**src/rtl/regfile_seq_pkg.sv**
```systemverilog
// Shared opcodes, FSM encoding and default widths for the register-file op sequencer.
// REGFILE_SEQ_MUL_EN adds MUL (op 10) to the set of writing opcodes.
package regfile_seq_pkg;

  localparam int DEF_DATA_W = 16;
  localparam int DEF_ADDR_W = 4;
  localparam int OP_W       = 4;
  localparam int IMM_W      = 8;

  localparam logic [OP_W-1:0] OP_ADD  = 4'd0;
  localparam logic [OP_W-1:0] OP_SUB  = 4'd1;
  localparam logic [OP_W-1:0] OP_AND  = 4'd2;
  localparam logic [OP_W-1:0] OP_OR   = 4'd3;
  localparam logic [OP_W-1:0] OP_XOR  = 4'd4;
  localparam logic [OP_W-1:0] OP_NOT  = 4'd5;
  localparam logic [OP_W-1:0] OP_SHL1 = 4'd6;
  localparam logic [OP_W-1:0] OP_SHR1 = 4'd7;
  localparam logic [OP_W-1:0] OP_LDI  = 4'd8;
  localparam logic [OP_W-1:0] OP_MOV  = 4'd9;
  localparam logic [OP_W-1:0] OP_MUL  = 4'd10;
  localparam logic [OP_W-1:0] OP_NOP  = 4'd15;

  typedef enum logic [1:0] {
    ST_IDLE  = 2'd0,
    ST_READ  = 2'd1,
    ST_EXEC  = 2'd2,
    ST_WRITE = 2'd3
  } state_t;

  // Only writing opcodes touch the register file and the flags.
  function automatic logic op_writes(input logic [OP_W-1:0] op);
    logic w;
    w = 1'b0;
    case (op)
      OP_ADD, OP_SUB, OP_AND, OP_OR, OP_XOR,
      OP_NOT, OP_SHL1, OP_SHR1, OP_LDI, OP_MOV: w = 1'b1;
`ifdef REGFILE_SEQ_MUL_EN
      OP_MUL: w = 1'b1;
`endif
      default: w = 1'b0;
    endcase
    return w;
  endfunction

endpackage

```
**src/rtl/regfile_op_sequencer_if.sv**
```systemverilog
// Instruction handshake plus register-file address/data bus of the op sequencer.
// master = instruction source and register file side, slave = sequencer.
interface regfile_op_sequencer_if
  import regfile_seq_pkg::*;
#(
  parameter int DATA_W = DEF_DATA_W,
  parameter int ADDR_W = DEF_ADDR_W
);
  logic              instr_valid;
  logic              instr_ready;
  logic [OP_W-1:0]   instr_op;
  logic [ADDR_W-1:0] instr_rd;
  logic [ADDR_W-1:0] instr_rs1;
  logic [ADDR_W-1:0] instr_rs2;
  logic [IMM_W-1:0]  instr_imm;
  logic [ADDR_W-1:0] rf_read_addr1;
  logic [ADDR_W-1:0] rf_read_addr2;
  logic [DATA_W-1:0] rf_read_port1;
  logic [DATA_W-1:0] rf_read_port2;
  logic [ADDR_W-1:0] rf_write_addr;
  logic [DATA_W-1:0] rf_data_in;
  logic              rf_write_en;
  logic              done;
  logic              flag_zero;
  logic              flag_carry;

  modport slave (
    input  instr_valid, instr_op, instr_rd, instr_rs1, instr_rs2, instr_imm,
    input  rf_read_port1, rf_read_port2,
    output instr_ready, rf_read_addr1, rf_read_addr2,
    output rf_write_addr, rf_data_in, rf_write_en, done, flag_zero, flag_carry
  );

  modport master (
    output instr_valid, instr_op, instr_rd, instr_rs1, instr_rs2, instr_imm,
    output rf_read_port1, rf_read_port2,
    input  instr_ready, rf_read_addr1, rf_read_addr2,
    input  rf_write_addr, rf_data_in, rf_write_en, done, flag_zero, flag_carry
  );
endinterface

```
**src/rtl/regfile_seq_alu.sv**
```systemverilog
// Combinational ALU: (op, A, B, imm) -> result, carry/borrow and write-enable; zero latency.
// REGFILE_SEQ_MUL_EN builds the multiplier for op 10; otherwise op 10 falls through as illegal.
module regfile_seq_alu
  import regfile_seq_pkg::*;
#(
  parameter int DATA_W = DEF_DATA_W
) (
  input  logic [OP_W-1:0]   op,
  input  logic [DATA_W-1:0] a,
  input  logic [DATA_W-1:0] b,
  input  logic [IMM_W-1:0]  imm,
  output logic [DATA_W-1:0] result,
  output logic              carry,
  output logic              writes
);

  logic [DATA_W:0] sum;
  logic [DATA_W:0] diff;
`ifdef REGFILE_SEQ_MUL_EN
  logic [2*DATA_W-1:0] prod;
`endif

  // Bit DATA_W of the widened difference is the borrow out.
  assign sum  = {1'b0, a} + {1'b0, b};
  assign diff = {1'b0, a} - {1'b0, b};
`ifdef REGFILE_SEQ_MUL_EN
  assign prod = {{DATA_W{1'b0}}, a} * {{DATA_W{1'b0}}, b};
`endif

  assign writes = op_writes(op);

  always_comb begin
    result = '0;
    carry  = 1'b0;
    case (op)
      OP_ADD: begin
        result = sum[DATA_W-1:0];
        carry  = sum[DATA_W];
      end
      OP_SUB: begin
        result = diff[DATA_W-1:0];
        carry  = diff[DATA_W];
      end
      OP_AND:  result = a & b;
      OP_OR:   result = a | b;
      OP_XOR:  result = a ^ b;
      OP_NOT:  result = ~a;
      OP_SHL1: result = {a[DATA_W-2:0], 1'b0};
      OP_SHR1: result = {1'b0, a[DATA_W-1:1]};
      OP_LDI:  result = {{(DATA_W-IMM_W){1'b0}}, imm};
      OP_MOV:  result = a;
`ifdef REGFILE_SEQ_MUL_EN
      OP_MUL: begin
        result = prod[DATA_W-1:0];
        carry  = |prod[2*DATA_W-1:DATA_W];
      end
`endif
      default: begin
        result = '0;
        carry  = 1'b0;
      end
    endcase
  end

endmodule

```
**src/rtl/regfile_op_sequencer.sv**
```systemverilog
// Issue/execute controller around a 2R1W register file: IDLE->READ->EXEC->WRITE, write at accept+3 edges.
// Ready only in IDLE, so one instruction per 4 cycles; REGFILE_SEQ_MUL_EN enables the MUL opcode.
module regfile_op_sequencer
  import regfile_seq_pkg::*;
#(
  parameter int DATA_W = DEF_DATA_W,
  parameter int ADDR_W = DEF_ADDR_W
) (
  input  logic                    clk,
  input  logic                    rst_n,
  regfile_op_sequencer_if.slave   bus
);

  state_t            state_q, state_d;
  logic [OP_W-1:0]   op_q;
  logic [ADDR_W-1:0] rd_q, rs1_q, rs2_q;
  logic [IMM_W-1:0]  imm_q;
  logic [DATA_W-1:0] opa_q, opb_q, result_q;
  logic              writes_q;
  logic              flag_zero_q, flag_carry_q;

  logic              ready;
  logic              write_en;
  logic              done;
  logic              accept;

  logic [DATA_W-1:0] alu_result;
  logic              alu_carry;
  logic              alu_writes;

  regfile_seq_alu #(.DATA_W(DATA_W)) u_alu (
    .op     (op_q),
    .a      (opa_q),
    .b      (opb_q),
    .imm    (imm_q),
    .result (alu_result),
    .carry  (alu_carry),
    .writes (alu_writes)
  );

  assign accept = bus.instr_valid && ready;

  always_ff @(posedge clk or negedge rst_n) begin
    if (!rst_n) state_q <= ST_IDLE;
    else        state_q <= state_d;
  end

  // Write enable is decoded from the state register so reset drops it immediately.
  always_comb begin
    state_d  = state_q;
    ready    = 1'b0;
    write_en = 1'b0;
    done     = 1'b0;
    case (state_q)
      ST_IDLE: begin
        ready = 1'b1;
        if (bus.instr_valid) state_d = ST_READ;
      end
      ST_READ:  state_d = ST_EXEC;
      ST_EXEC:  state_d = ST_WRITE;
      ST_WRITE: begin
        write_en = writes_q;
        done     = 1'b1;
        state_d  = ST_IDLE;
      end
      default:  state_d = ST_IDLE;
    endcase
  end

  always_ff @(posedge clk or negedge rst_n) begin
    if (!rst_n) begin
      op_q         <= '0;
      rd_q         <= '0;
      rs1_q        <= '0;
      rs2_q        <= '0;
      imm_q        <= '0;
      opa_q        <= '0;
      opb_q        <= '0;
      result_q     <= '0;
      writes_q     <= 1'b0;
      flag_zero_q  <= 1'b0;
      flag_carry_q <= 1'b0;
    end else begin
      if (accept) begin
        op_q  <= bus.instr_op;
        rd_q  <= bus.instr_rd;
        rs1_q <= bus.instr_rs1;
        rs2_q <= bus.instr_rs2;
        imm_q <= bus.instr_imm;
      end
      // Operands are sampled before the write, so rd may alias rs1/rs2.
      if (state_q == ST_READ) begin
        opa_q <= bus.rf_read_port1;
        opb_q <= bus.rf_read_port2;
      end
      if (state_q == ST_EXEC) begin
        writes_q <= alu_writes;
        if (alu_writes) begin
          result_q     <= alu_result;
          flag_zero_q  <= (alu_result == '0);
          flag_carry_q <= alu_carry;
        end
      end
    end
  end

  assign bus.instr_ready   = ready;
  assign bus.rf_read_addr1 = rs1_q;
  assign bus.rf_read_addr2 = rs2_q;
  assign bus.rf_write_addr = rd_q;
  assign bus.rf_data_in    = result_q;
  assign bus.rf_write_en   = write_en;
  assign bus.done          = done;
  assign bus.flag_zero     = flag_zero_q;
  assign bus.flag_carry    = flag_carry_q;

endmodule

```
**src/flat_wrapper.sv**
```systemverilog
// flat-port wrapper written by rule: the top's interface ports become plain ports
module regfile_op_sequencer_flat import regfile_seq_pkg::*;
#(
  parameter int DATA_W = DEF_DATA_W,
  parameter int ADDR_W = DEF_ADDR_W
)
  (clk, rst_n, bus_instr_valid, bus_instr_op, bus_instr_rd, bus_instr_rs1, bus_instr_rs2, bus_instr_imm, bus_rf_read_port1, bus_rf_read_port2, bus_instr_ready, bus_rf_read_addr1, bus_rf_read_addr2, bus_rf_write_addr, bus_rf_data_in, bus_rf_write_en, bus_done, bus_flag_zero, bus_flag_carry);
  regfile_op_sequencer_if #(.DATA_W(DATA_W), .ADDR_W(ADDR_W)) bus_i ();
  input  logic clk;
  input  logic rst_n;
  input wire logic [$bits(bus_i.instr_valid)-1:0] bus_instr_valid;
  input wire logic [$bits(bus_i.instr_op)-1:0] bus_instr_op;
  input wire logic [$bits(bus_i.instr_rd)-1:0] bus_instr_rd;
  input wire logic [$bits(bus_i.instr_rs1)-1:0] bus_instr_rs1;
  input wire logic [$bits(bus_i.instr_rs2)-1:0] bus_instr_rs2;
  input wire logic [$bits(bus_i.instr_imm)-1:0] bus_instr_imm;
  input wire logic [$bits(bus_i.rf_read_port1)-1:0] bus_rf_read_port1;
  input wire logic [$bits(bus_i.rf_read_port2)-1:0] bus_rf_read_port2;
  output wire logic [$bits(bus_i.instr_ready)-1:0] bus_instr_ready;
  output wire logic [$bits(bus_i.rf_read_addr1)-1:0] bus_rf_read_addr1;
  output wire logic [$bits(bus_i.rf_read_addr2)-1:0] bus_rf_read_addr2;
  output wire logic [$bits(bus_i.rf_write_addr)-1:0] bus_rf_write_addr;
  output wire logic [$bits(bus_i.rf_data_in)-1:0] bus_rf_data_in;
  output wire logic [$bits(bus_i.rf_write_en)-1:0] bus_rf_write_en;
  output wire logic [$bits(bus_i.done)-1:0] bus_done;
  output wire logic [$bits(bus_i.flag_zero)-1:0] bus_flag_zero;
  output wire logic [$bits(bus_i.flag_carry)-1:0] bus_flag_carry;
  assign bus_i.instr_valid = bus_instr_valid;
  assign bus_i.instr_op = bus_instr_op;
  assign bus_i.instr_rd = bus_instr_rd;
  assign bus_i.instr_rs1 = bus_instr_rs1;
  assign bus_i.instr_rs2 = bus_instr_rs2;
  assign bus_i.instr_imm = bus_instr_imm;
  assign bus_i.rf_read_port1 = bus_rf_read_port1;
  assign bus_i.rf_read_port2 = bus_rf_read_port2;
  assign bus_instr_ready = bus_i.instr_ready;
  assign bus_rf_read_addr1 = bus_i.rf_read_addr1;
  assign bus_rf_read_addr2 = bus_i.rf_read_addr2;
  assign bus_rf_write_addr = bus_i.rf_write_addr;
  assign bus_rf_data_in = bus_i.rf_data_in;
  assign bus_rf_write_en = bus_i.rf_write_en;
  assign bus_done = bus_i.done;
  assign bus_flag_zero = bus_i.flag_zero;
  assign bus_flag_carry = bus_i.flag_carry;
  regfile_op_sequencer #(.DATA_W(DATA_W), .ADDR_W(ADDR_W)) u_core (.clk(clk), .rst_n(rst_n), .bus(bus_i));
endmodule
```
**config.mk**
```make
export PLATFORM = asap7
export DESIGN_NAME = regfile_op_sequencer_flat
export DESIGN_NICKNAME = d
export VERILOG_FILES = /design/src/rtl/regfile_seq_pkg.sv /design/src/rtl/regfile_op_sequencer_if.sv /design/src/rtl/regfile_seq_alu.sv /design/src/rtl/regfile_op_sequencer.sv /design/src/flat_wrapper.sv
export SDC_FILE = /design/constraint.sdc
export NUM_CORES = 1
export LEC_CHECK = 0
export BUFFER_PORTS_ARGS = -buffer_cell BUFx2_ASAP7_75t_R
export CAP_MARGIN = 20
export CORE_MARGIN = 0.5
export CORE_UTILIZATION = 54
export CORNER = BC
export DETAILED_ROUTE_END_ITERATION = 10
export PLACE_DENSITY = 0.8
export SLEW_MARGIN = 5
export SYNTH_ARGS = -nofsm -noshare
export SYNTH_HDL_FRONTEND = slang
export SYNTH_HIERARCHICAL = 1
export SYNTH_MINIMUM_KEEP_SIZE = 0
export SYNTH_SLANG_ARGS = --single-unit
```
**constraint.sdc**
```tcl
# times in ps, capacitances in fF
create_clock -name clk -period 320 [get_ports clk]
set_clock_uncertainty 10 [all_clocks]
set_input_delay 64 -clock clk [delete_from_list [all_inputs] [get_ports clk]]
set_output_delay 64 -clock clk [all_outputs]
set_load 0.5 [all_outputs]
```
**Word level (Yosys, flattened, before mapping)**

Memory sizes are Yosys's and may differ from the RTL's.
Index checks and enable logic that the tools add are counted.

- Input bits: 59
- Register bits: 77
- Memories: 1
- Bits in read-only memories: 16
- Output and inout port bits: 33
- Word-level logic and storage cells: 44

Memory list:

| memory | words | width | read ports | clocked after Yosys merged registers in | wr ports | line | source |
|---|---|---|---|---|---|---|---|
| (name not given) | 16 | 1 | 1 | 0 | 0 | regfile_seq_pkg.sv:34 | `case (op)` |

- Multiplexer cells: 7
- Equality and inequality tests: 13
- Bitwise logic cells: 4
- Add/subtract/negate cells: 2
- Reductions and logical operators: 5

Operator list:

| cell | number |
|---|---|
| 16-bit one-hot mux with 10 select lines | 1 |
| 16-bit by 16-bit adder with 17-bit output | 1 |
| 16-bit by 16-bit subtractor with 17-bit output | 1 |
| 16-bit AND | 1 |
| 4-bit by 3-bit == test with 1-bit output (second input constant) | 4 |
| 16-bit zero test | 1 |
| 16-bit NOT | 1 |
| 16-bit OR | 1 |
| 16-bit XOR | 1 |
| 4-bit by 2-bit == test with 1-bit output (second input constant) | 2 |
| 4-bit == test (second input constant) | 2 |
| 2-bit one-hot mux with 4 select lines | 1 |
| 2-bit == test (second input constant) | 2 |
| 4-bit by 1-bit == test with 1-bit output (second input constant) | 1 |
| 4-bit zero test | 1 |
| 1-bit two-way mux | 3 |
| 2-bit by 1-bit == test with 1-bit output (second input constant) | 1 |
| 2-bit zero test | 1 |
| 2-bit two-way mux | 1 |
| 2-bit inequality test (second input constant) | 1 |
| 1-bit one-hot mux with 2 select lines | 1 |
| 2-bit AND reduction | 1 |
| 1-bit logical AND | 1 |

**Depth between registers and ports, before layout**

Gate-level depths: netlist (run 1).

- Depth after elaboration: 3
- Mapped depth: 17
- Mapped depth without buffers: 16

**Modules after synthesis**

The synthesis (run 1) kept the hierarchy.

By module, submodules not included:

| module | cells an instance | instances | area each (sq um) | seq. area each (sq um) |
|---|---|---|---|---|
| regfile_op_sequencer | 345 | 1 | 50.476 | 29.189 |
| regfile_seq_alu | 417 | 1 | 44.207 | 0.000 |

**Least setup slack after synthesis (run 1)**

OpenSTA, ideal clock, no wires.

- Path type: reg2reg
- Start: register u_core.opa_q[0]
- End: register u_core.flag_zero_q (netlist: u_core/bus.flag_zero)
- Clock period less this slack: 369.0 ps
- Slack: -49.0 ps
- Cell stages (with the launch flop): 18
- Setup time: 14.7 ps
- Required time: 295.3 ps
- Buffers on the path: 1
- Data arrival time: 344.2 ps
- Cells stage by stage: DFFASRHQNx1 > INVx1 > BUFx2 > AND2x2 > FAx1 > INVx2 > FAx1 > INVx1 > MAJx2 > MAJx2 > AO32x1 > AO21x2 > AND3x1 > OA21x2 > OR3x1 > OR4x1 > NOR2x1 > AO31x2

- Longest elaborated chain between the ends: 3
- Elaborated cells between the ends (all ways): 8
- Those cells by class: add/sub (2); mux (1); bitwise (4); reduce/logical (1)

Ends and longest elaborated chain:

| item | line | source |
|---|---|---|
| from (decl) | regfile_op_sequencer.sv:18 | `logic [DATA_W-1:0] opa_q, opb_q, result_q;` |
| from (signal assigned) | regfile_op_sequencer.sv:93 | `opa_q <= bus.rf_read_port1;` |
| 16-bit by 16-bit subtractor with 17-bit output or 16-bit by 16-bit adder with 17-bit output (tied branches) | regfile_seq_alu.sv:25, regfile_seq_alu.sv:24 |  |
| 16-bit one-hot mux with 10 select lines * | regfile_seq_alu.sv:35 | `case (op)` |
| net u_core.alu_result[13] | regfile_op_sequencer.sv:27 | `logic [DATA_W-1:0] alu_result;` |
| 16-bit zero test * | regfile_op_sequencer.sv:100 | `flag_zero_q <= (alu_result == '0);` |
| to (signal assigned) | regfile_op_sequencer.sv:100 |  |
| to (decl) | regfile_op_sequencer.sv:20 | `logic flag_zero_q, flag_carry_q;` |

Mark *: on every way through the listed nets, which the timed path passes. The rest lies on a longest branch.
A chain may end at the register's enable or synchronous reset.

**Final worst setup path (run 1)**

- Start: register u_core.opb_q[0]
- End: register u_core.flag_zero_q (netlist: u_core/bus.flag_zero)

- Longest elaborated chain between the ends: 3
- Elaborated cells between the ends (all ways): 7
- Those cells by class: add/sub (2); mux (1); bitwise (3); reduce/logical (1)

Ends and longest elaborated chain:

| item | line | source |
|---|---|---|
| from (decl) | regfile_op_sequencer.sv:18 |  |
| from (signal assigned) | regfile_op_sequencer.sv:94 | `opb_q <= bus.rf_read_port2;` |
| 16-bit by 16-bit subtractor with 17-bit output or 16-bit by 16-bit adder with 17-bit output (tied branches) | regfile_seq_alu.sv:25, regfile_seq_alu.sv:24 |  |
| 16-bit one-hot mux with 10 select lines * | regfile_seq_alu.sv:35 |  |
| net u_core.alu_result[15] | regfile_op_sequencer.sv:27 |  |
| 16-bit zero test * | regfile_op_sequencer.sv:100 |  |

Marked as above.

==> impl_metrics.ini, run 1 <==
[job]
cap_viol_max_count = 0

[floorplanning]
fp.coreArea_sq_um = 170.8
ios = 92
die_h_um = 14.24
rows = 48
die_width_um = 14.24
die_area_sq_um = 202.8
start_util_pct = 55.45

[route]
vias_per_cell = 7.430
wl_mm = 2.151
drc = 0
ant_nets = 0
dr.pass1.iters = 4
drt_iter0_drc = 228
vias = 7854
wl_per_cell_um = 2.035

[power]
ir_worst_vdd_mv = 8.594
p_leak_nw = 61.05
powerDensity_nw_per_um2 = 36450

[synthesis]
ys_seq_elements = 77
synth.cell_area_sq_um = 94.68
syn_avg_cell_area_sq_um = 0.1243
ys_warn_count = 34
yosysSeqAreaShare_pct = 30.83
postSynthCellCount = 762
synth_cell_types = 51

[global_routing]
gr-usage-all-layers_pct = 13.35
grt_max_degree = 49
grt_overflow_total = 0
grt_pass1_wl_mm = 3.434
first_global_vias = 7229

[sta]
worstMarginPinSlew_ps = 118.7
fmax_ghz = 2.854
hold_viol = 0
rsz0062_at_grt = true
min_period_ps = 350.3
period_share_pct = 109.5
fin_ws_ps = -30.34
timing.slew.headroom_pct = 62.92
finalMaxSlewViolations = 0
holdWs_ps = 13.27
setup_viol = 11
setup_tns_ps = -116.1

[final_layout]
syn_to_final_growth_pct = 18.09
layout-drive-gt1-share_pct = 37.88
n_antenna_cell = 0
seqCellArea_sq_um = 29.19
final_area_sq_um = 111.8
layout.nets = 1018
mostFrequentLayoutCell = INVx1
fill_cells = 912
final_cells = 1057
final_cell_mix = INVx1 (116), AO21x1 (99), BUFx2 (91)
multiInputGateArea_sq_um = 54.82

[cts]
cts-root-buf = BUFx4
clock-sinks = 77
clock_latency_ps = 50
clk_pin_slew_worst_paths_ps = 23
cts_tree = done
numCtsBuffers = 9
htreeDepth = 3
clock_path_buffers = 2

[critical_path]
arrival_ps = 377
crit_path_end_kind = flip-flop
cpPeakStageDelay_ps = 42
required_ps = 347
path_max_fanout = 6
criticalPathCategory = flip-flop to flip-flop
start_kind = flip-flop
crit_chain = INVx1 > AND2x4 > FAx1 > INVx2 > FAx1 > INVx1 > MAJx2 > MAJx2 > AO32x1 > AO21x2 > NAND3x1 > NAND3x1 > AO221x2 > OR4x1 > NOR2x1 > AO31x2
slowest_stage = DFFASRHQNx1

[place]
place_inst = 1033
io_buffers = 91
placed_cell_area_sq_um = 108.2
dp_slack_ps = -26.26
dpl.hpwl_mm = 1.621
finalWeightedCongestion = 0.5974

[outcome]
failed_checks = setup timing
status = finished with violations

[worst_hold_path]
hold_class = input pin to flip-flop
==> critical path, delay by kind of cell, from the launching register on <==
kind            cells  cell delay, ps
fa+ha+maj           4              76
compound gates      4              97
flops               1              42
simple gates        5              77
buf+inv             3              32
==> repair_timing <==
action                                  4_1_cts  5_1_grt
hold buffers                                  0        0
gates resized for setup                       4        5
cloned                                        0        0
pin swaps                                    18        5
endpoints found under the setup margin       11       11
setup buffers                                 6        3
==> power breakdown <==
part	leakage [nW]	switching, mW	internal (mW)	total [mW]
sequential	8.77	0.0975	0.609	0.706
clock	1.32	0.161	0.0878	0.249
combinational	51.0	1.56	1.56	3.12
==> logic make-up (layout without fill, tap and decap cells) <==
group	Yosys count	in the layout	synth area share (%)
AO/OA/AOI/OAI	248	248	30.07
XOR/XNOR	21	21	3.557
adder cells (fa/ha/maj)	24	24	3.557
buffers and inverters	182	305	11.55
flip-flops	77	77	30.83
other	1	77	0.04620
AND/OR/NAND/NOR	209	209	20.39
==> stage by stage <==
stage	power, mW	utilization (%)
finish	4.076	65.48
detailed placement	3.753	63.36
global route	4.211	65.48
floorplan	3.286	-
global placement	3.727	63.36
CTS	4.036	65.33
==> cell usage after synthesis, drive strengths merged <==
cell	n	area, sq um
OR3	15	1.312
BUF	60	5.482
AO211	1	0.2333
NAND2	22	1.925
AND5	1	0.1166
MAJ	21	2.756
OAI22	5	0.7290
OR5	1	0.1166
AO32	15	1.750
OA31	5	1.094
OA21	29	2.960
OR2	15	1.312
OR4	12	1.225
AOI211	5	0.8748
OA22	5	0.7290
AO221	27	3.966
OA211	14	1.633
XNOR2	7	1.123
AOI21	6	0.6998
AOI221	1	0.2041
AO21	111	9.871
AND3	47	4.228
NAND3	3	0.4811
AND4	18	1.837
OAI21	9	1.050
TIEHI	1	0.04374
DFFASRHQN	77	29.19
AND2	37	3.295
AO22	4	0.5249
FA	3	0.6124
AO222	4	0.6998
AO31	3	0.6998
NOR2	37	3.295
OA33	1	0.1458
XOR2	14	2.245
AOI22	1	0.1458
INV	122	5.453
NOR3	1	0.1604
OA221	2	0.4666
==> per-layer routing <==
metal	wire length (um)	GRT usage [%]
M5	73	3.367
M3	1127	28.65
M7	0	0
M4	222	3.058
M2	728	29.82
M6	0	0
==> area by class of cell <==
type | count | share of cell area, %
Clock inverter | 7 | 1.447
Inverter | 122 | 4.916
Multi-Input combinational cell | 502 | 49.03
Timing Repair Buffer | 167 | 12.17
Tie cell | 77 | 3.012
Tap cell | 96 | 2.504
Sequential cell | 77 | 26.11
Clock buffer | 9 | 0.8215
==> flip-flops by register name (all words and copies together), names as in the netlist <==
register	cells
u_core/op_q	4
u_core/opb_q	16
u_core/bus.rf_read_addr2	4
u_core/bus.rf_write_addr	4
u_core/bus.flag_carry	1
u_core/bus.flag_zero	1
u_core/opa_q	16
u_core/imm_q	8
u_core/bus.rf_read_addr1	4
u_core/bus.rf_data_in	16
u_core/writes_q	1
u_core/state_q	2
==> worst paths after layout <==
check / depth (start not counted) / start / slack [ps] / to
max: 16 / u_core/opb_q[0]$_DFFE_PN0P_ / -30 / u_core/bus.flag_zero$_DFFE_PN0P_
max in group asynchronous: 2 / rst_n / 209 / u_core/writes_q$_DFFE_PN0P_
min reg2reg: 2 / u_core/writes_q$_DFFE_PN0P_ / 36 / u_core/writes_q$_DFFE_PN0P_
max reg2reg: 16 / u_core/opb_q[0]$_DFFE_PN0P_ / -30 / u_core/bus.flag_zero$_DFFE_PN0P_
min: 2 / bus_instr_rd[2] / 13 / u_core/bus.rf_write_addr[2]$_DFFE_PN0P_
min in group asynchronous: 1 / rst_n / 22 / u_core/opa_q[3]$_DFFE_PN0P_
(Power assumes the default switching activity.)
==> inputs of run 2 (changes only) <==
--- a/config.mk
+++ b/config.mk
@@ -5,13 +5,14 @@
 export SDC_FILE = /design/constraint.sdc
 export NUM_CORES = 1
 export LEC_CHECK = 0
-export BUFFER_PORTS_ARGS = -buffer_cell BUFx2_ASAP7_75t_R
+export BUFFER_PORTS_ARGS = -buffer_cell BUFx4_ASAP7_75t_R
 export CAP_MARGIN = 20
 export CORE_MARGIN = 0.5
 export CORE_UTILIZATION = 54
 export CORNER = BC
 export DETAILED_ROUTE_END_ITERATION = 10
 export PLACE_DENSITY = 0.8
+export REMOVE_ABC_BUFFERS = 1
 export SLEW_MARGIN = 5
 export SYNTH_ARGS = -nofsm -noshare
 export SYNTH_HDL_FRONTEND = slang
==> impl_metrics.ini, run 2 (synthesis results as in run 1) <==
[outcome]
failed_checks = setup timing
status = finished with violations

[global_routing]
grt_max_degree = 78
gr-usage-all-layers_pct = 12.99
grt_pass1_wl_mm = 3.339
first_global_vias = 7000
grt_overflow_total = 0

[final_layout]
multiInputGateArea_sq_um = 54.51
final_cells = 1051
seqCellArea_sq_um = 29.19
n_antenna_cell = 0
fill_cells = 924
layout.nets = 1012
final_cell_mix = INVx1 (116), BUFx4 (100), AO21x1 (100)
mostFrequentLayoutCell = INVx1
layout-drive-gt1-share_pct = 37.28
syn_to_final_growth_pct = 19.85

[route]
wl_mm = 2.077
drc = 0
vias = 7773
wl_per_cell_um = 1.976
ant_nets = 0
vias_per_cell = 7.396
wl_m4_um = 225
wl_m3_mm = 1.047
dr.pass1.iters = 4
wl_m2_um = 748
drt_iter0_drc = 231

[cts]
numCtsBuffers = 9
cts-root-buf = BUFx4
clock_path_buffers = 2
clk_pin_slew_worst_paths_ps = 24
clock-sinks = 77
htreeDepth = 3
hold_buffers = 0
clock_latency_ps = 50
cts_tree = done

[critical_path]
worst-r2r-setup-slack_ps = -28
criticalPathCategory = flip-flop to flip-flop
path_max_fanout = 3
r2r_cells = 16
r2r-start = u_core/opb_q[0]$_DFFE_PN0P_
required_ps = 347
arrival_ps = 375
crit_path_end_kind = flip-flop
timing.rr.end = u_core/bus.flag_zero$_DFFE_PN0P_
start_kind = flip-flop

[floorplanning]
fp.coreArea_sq_um = 170.8
die_width_um = 14.24
ios = 92
start_util_pct = 55.45
rows = 48
die_h_um = 14.24
die_area_sq_um = 202.8

[sta]
rsz0062_at_grt = true
period_share_pct = 108.9
fmax_ghz = 2.871
worstMarginPinSlew_ps = 169.1
setup_tns_ps = -107.3
setup_viol = 7
min_period_ps = 348.4
fin_ws_ps = -28.35
timing.slew.headroom_pct = 47.16
hold_viol = 0
finalMaxSlewViolations = 0

[power]
powerDensity_nw_per_um2 = 35770
ir_worst_vdd_mv = 10.25
power.total_mw = 4.059
p_leak_nw = 63.45

[worst_hold_path]
holdPathStages = 2
holdPathEnd = u_core/imm_q[0]$_DFFE_PN0P_
hp-start = bus_instr_imm[0]
hold_class = input pin to flip-flop

[place]
io_buffers = 91
dpl.hpwl_mm = 1.548
dp_slack_ps = -42.14
place_inst = 1029
finalWeightedCongestion = 0.5805

[job]
cap_viol_max_count = 0
## run 2: per-layer routing
| layer | vias up | GRT usage, % | part of all wire, % |
|---|---|---|---|
| M3 | 567 | 27.04 | 50 |
| M4 | 63 | 2.099 | 11 |
| M6 | 0 | 0 | 0 |
| M2 | 4195 | 31.34 | 36 |
| M7 | - | 0 | 0 |
| M5 | 0 | 2.744 | 2.7 |
| M1 | 2948 | - | - |
## run 2: layout make-up
class	instances	share of cell area, %
clock buffer	9	0.8095
clock inverter	7	1.375
multi-input combinational	502	48.04
tap	96	2.467
tie	77	2.968
sequential	77	25.72
timing repair buffer	161	13.79
inverter	122	4.831
## run 2: worst max path at each step
stage / start / endpoint / cells past startpoint
CTS: u_core/opb_q[0]$_DFFE_PN0P_ / u_core/bus.flag_zero$_DFFE_PN0P_ / 16
global placement: u_core/opb_q[0]$_DFFE_PN0P_ / u_core/bus.flag_zero$_DFFE_PN0P_ / 16
global route: u_core/opa_q[0]$_DFFE_PN0P_ / u_core/bus.flag_zero$_DFFE_PN0P_ / 16
finish: u_core/opb_q[0]$_DFFE_PN0P_ / u_core/bus.flag_zero$_DFFE_PN0P_ / 16
floorplan: u_core/opa_q[0]$_DFFE_PN0P_ / u_core/bus.flag_zero$_DFFE_PN0P_ / 16
detailed placement: u_core/opb_q[0]$_DFFE_PN0P_ / u_core/bus.flag_zero$_DFFE_PN0P_ / 16
## run 2: power breakdown
part	switching, mW	total [mW]	internal, mW	leakage, nW
clock network	0.160	0.247	0.0874	1.32
logic	1.55	3.12	1.57	53.4
registers	0.0847	0.694	0.609	8.77
total	1.79	4.06	2.27	63.4
## run 2: stage by stage
step                      hold slack, ps  area (sq um)  utilization (%)
final                              18.97         113.5            66.45
after CTS                          17.78         113.4            66.44
after global routing               15.61         113.5            66.45
after global placement             35.96         110.4            64.68
after floorplan                    34.34         92.52                -
after detailed placement           36.77         110.4            64.68
## run 2: worst max-delay path, stage by stage, from the launching register on
cell and delay, ps:
DFFASRHQNx1 41, INVx1 8, AND2x2 17, FAx1 19, INVx2 11, FAx1 16, INVx1 13, MAJx2 21
MAJx2 20, AO32x1 25, BUFx3 16, AO21x1 17, AO221x1 22, AO221x1 25, OR4x1 26, NOR2x1 10
AO31x2 16
## run 2: repair_timing
| item | CTS | global route |
|---|---|---|
| endpoints found under the setup margin | 7 | 11 |
| pin swaps | 22 | 15 |
| gates resized for setup | 0 | 2 |
| setup buffers | 6 | 0 |
==> inputs of run 3 (changes only) <==
--- a/config.mk
+++ b/config.mk
@@ -8,10 +8,11 @@
 export BUFFER_PORTS_ARGS = -buffer_cell BUFx4_ASAP7_75t_R
 export CAP_MARGIN = 20
 export CORE_MARGIN = 0.5
-export CORE_UTILIZATION = 54
+export CORE_UTILIZATION = 58
 export CORNER = BC
 export DETAILED_ROUTE_END_ITERATION = 10
-export PLACE_DENSITY = 0.8
+export PLACE_DENSITY = 0.82
+export RECOVER_POWER = 50
 export REMOVE_ABC_BUFFERS = 1
 export SLEW_MARGIN = 5
 export SYNTH_ARGS = -nofsm -noshare
==> constraint.sdc (replaced) <==
# times in ps, capacitances in fF
create_clock -name clk -period 370 [get_ports clk]
set_clock_uncertainty 10 [all_clocks]
set_input_delay 74 -clock clk [delete_from_list [all_inputs] [get_ports clk]]
set_output_delay 74 -clock clk [all_outputs]
set_load 0.5 [all_outputs]
==> impl_metrics.ini, run 3 (synthesis results as in run 1) <==
[outcome]
status = finished with violations
failed_checks = capacitance limit, slew limit

[critical_path]
worst-r2r-setup-slack_ps = 7
path_max_fanout = 8
required_ps = 396
arrival_ps = 389
start_kind = flip-flop
crit_path_end_kind = flip-flop
cpPeakStageDelay_ps = 42
crit_chain = INVx1 > BUFx3 > BUFx3 > INVx1 > AND2x2 > FAx1 > MAJx2 > OA211x2 > AO21x1 > AOI22x1 > OAI22x1 > OA21x2 > OR4x1 > OR4x1 > NOR2x1 > AO31x2
criticalPathCategory = flip-flop to flip-flop
slowest_stage = DFFASRHQNx1

[sta]
worstMarginPinSlew_ps = 322.7
holdWs_ps = 30.15
period_share_pct = 98.16
timing.slew.headroom_pct = -0.8498
finalMaxSlewViolations = 22
setup_tns_ps = 0
hold_viol = 0
fmax_ghz = 2.753
min_period_ps = 363.2
fin_ws_ps = 6.817
setup_viol = 0

[worst_hold_path]
hold_class = input pin to flip-flop

[floorplanning]
rows = 47
die_width_um = 13.78
die_h_um = 13.78
fp.coreArea_sq_um = 161.0
start_util_pct = 58.80
die_area_sq_um = 189.8
ios = 92

[final_layout]
n_antenna_cell = 0
layout-drive-gt1-share_pct = 33.70
mostFrequentLayoutCell = INVx1
final_area_sq_um = 108.5
layout.nets = 965
final_cells = 1002
syn_to_final_growth_pct = 14.57
fin_util_pct = 67.36
fill_cells = 849
final_cell_mix = INVx1 (118), AO21x1 (100), BUFx4 (99)

[power]
power_switching_mw = 1.505
seq_power_share_pct = 17.7
p_leak_nw = 59.44
powerDensity_nw_per_um2 = 31100
intPower_mw = 1.868
power.total_mw = 3.373
power.share.switching_pct = 44.63
pwr-share-comb_pct = 75.6
clockPowerShare_pct = 6.8
ir_worst_vdd_mv = 6.825

[cts]
cts_tree = done
clock_latency_ps = 49
hold_buffers = 0
cts-root-buf = BUFx4
clock-sinks = 77
numCtsBuffers = 9
clk_pin_slew_worst_paths_ps = 20
htreeDepth = 3
clock_path_buffers = 2
cts-resized-gates = 0

[place]
dp_slack_ps = 7.855
finalWeightedCongestion = 0.5816
dpl.hpwl_mm = 1.493
io_buffers = 91
placed_cell_area_sq_um = 106.1
place_inst = 981

[job]
cap_viol_max_count = 1

[route]
dr.pass1.iters = 4
vias = 7749
wl_per_cell_um = 2.039
wl_mm = 2.043
vias_per_cell = 7.734
ant_nets = 0
drc = 0
drt_iter0_drc = 227

[global_routing]
first_global_vias = 6820
grt_pass1_wl_mm = 3.265
gr-usage-all-layers_pct = 13.15
grt_overflow_total = 0
grt_max_degree = 78
==> run 3: cell count changes in the layout (fill, tap and decap cells not counted), sizes merged <==
| cell | delta |
|---|---|
| BUF | -45 |
| CKINVDC | -3 |
| INV | +1 |
==> run 3: timing repair <==
item                       CTS  global route
setup endpoints to repair    0             1
setup buffers                0             5
hold endpoints to repair     0             0
==> run 3: worst max-delay path: cells and delay by family, from the launching register on <==
family                   cells  cell delay, ps
AO/OA/AOI/OAI                6             107
AND/OR/NAND/NOR              4              91
buffers and inverters        4              52
adder cells (fa/ha/maj)      2              45
flip-flops                   1              42
==> run 3: path summary, 6_finish.rpt <==
kind	end	start	depth (start not counted)
worst max-delay path	u_core/bus.flag_zero$_DFFE_PN0P_	u_core/opa_q[0]$_DFFE_PN0P_	16
min in group asynchronous	u_core/state_q[1]$_DFFE_PN0P_	rst_n	1
max in group asynchronous	u_core/opa_q[7]$_DFFE_PN0P_	rst_n	1
worst max register to register	u_core/bus.flag_zero$_DFFE_PN0P_	u_core/opa_q[0]$_DFFE_PN0P_	16
worst min-delay path	u_core/bus.rf_read_addr1[3]$_DFFE_PN0P_	bus_instr_rs1[3]	2
worst min register to register	u_core/writes_q$_DFFE_PN0P_	u_core/writes_q$_DFFE_PN0P_	2
==> run 3: layout make-up <==
cell class | instances | area (sq um) | area share (%)
clock inverters | 5 | 0.6853 | 0.6317
tie cells | 77 | 3.368 | 3.105
repair buffers | 114 | 11.26 | 10.38
flip-flops and latches | 77 | 29.19 | 26.91
clock buffers | 11 | 1.385 | 1.277
inverters | 122 | 5.453 | 5.027
well taps | 94 | 2.741 | 2.527
multi-input cells | 502 | 54.40 | 50.15
==> run 3: routing by layer <==
layer	GRT usage, %	wire, um	vias to the layer above
M1	-	-	2854
M2	30.20	673	4138
M3	26.74	1027	656
M4	3.112	262	98
M5	4.128	76	3
M6	0	3	0
M7	0	0	-
==> run 3: power by group through the flow <==
stage | clock network, mW | logic [mW] | registers [mW]
after floorplan | 0 | 2.05 | 0.633
after global placement | 0 | 2.45 | 0.603
after detailed placement | 0 | 2.49 | 0.606
after CTS | 0.229 | 2.50 | 0.597
after global routing | 0.240 | 2.63 | 0.603
final | 0.228 | 2.55 | 0.596
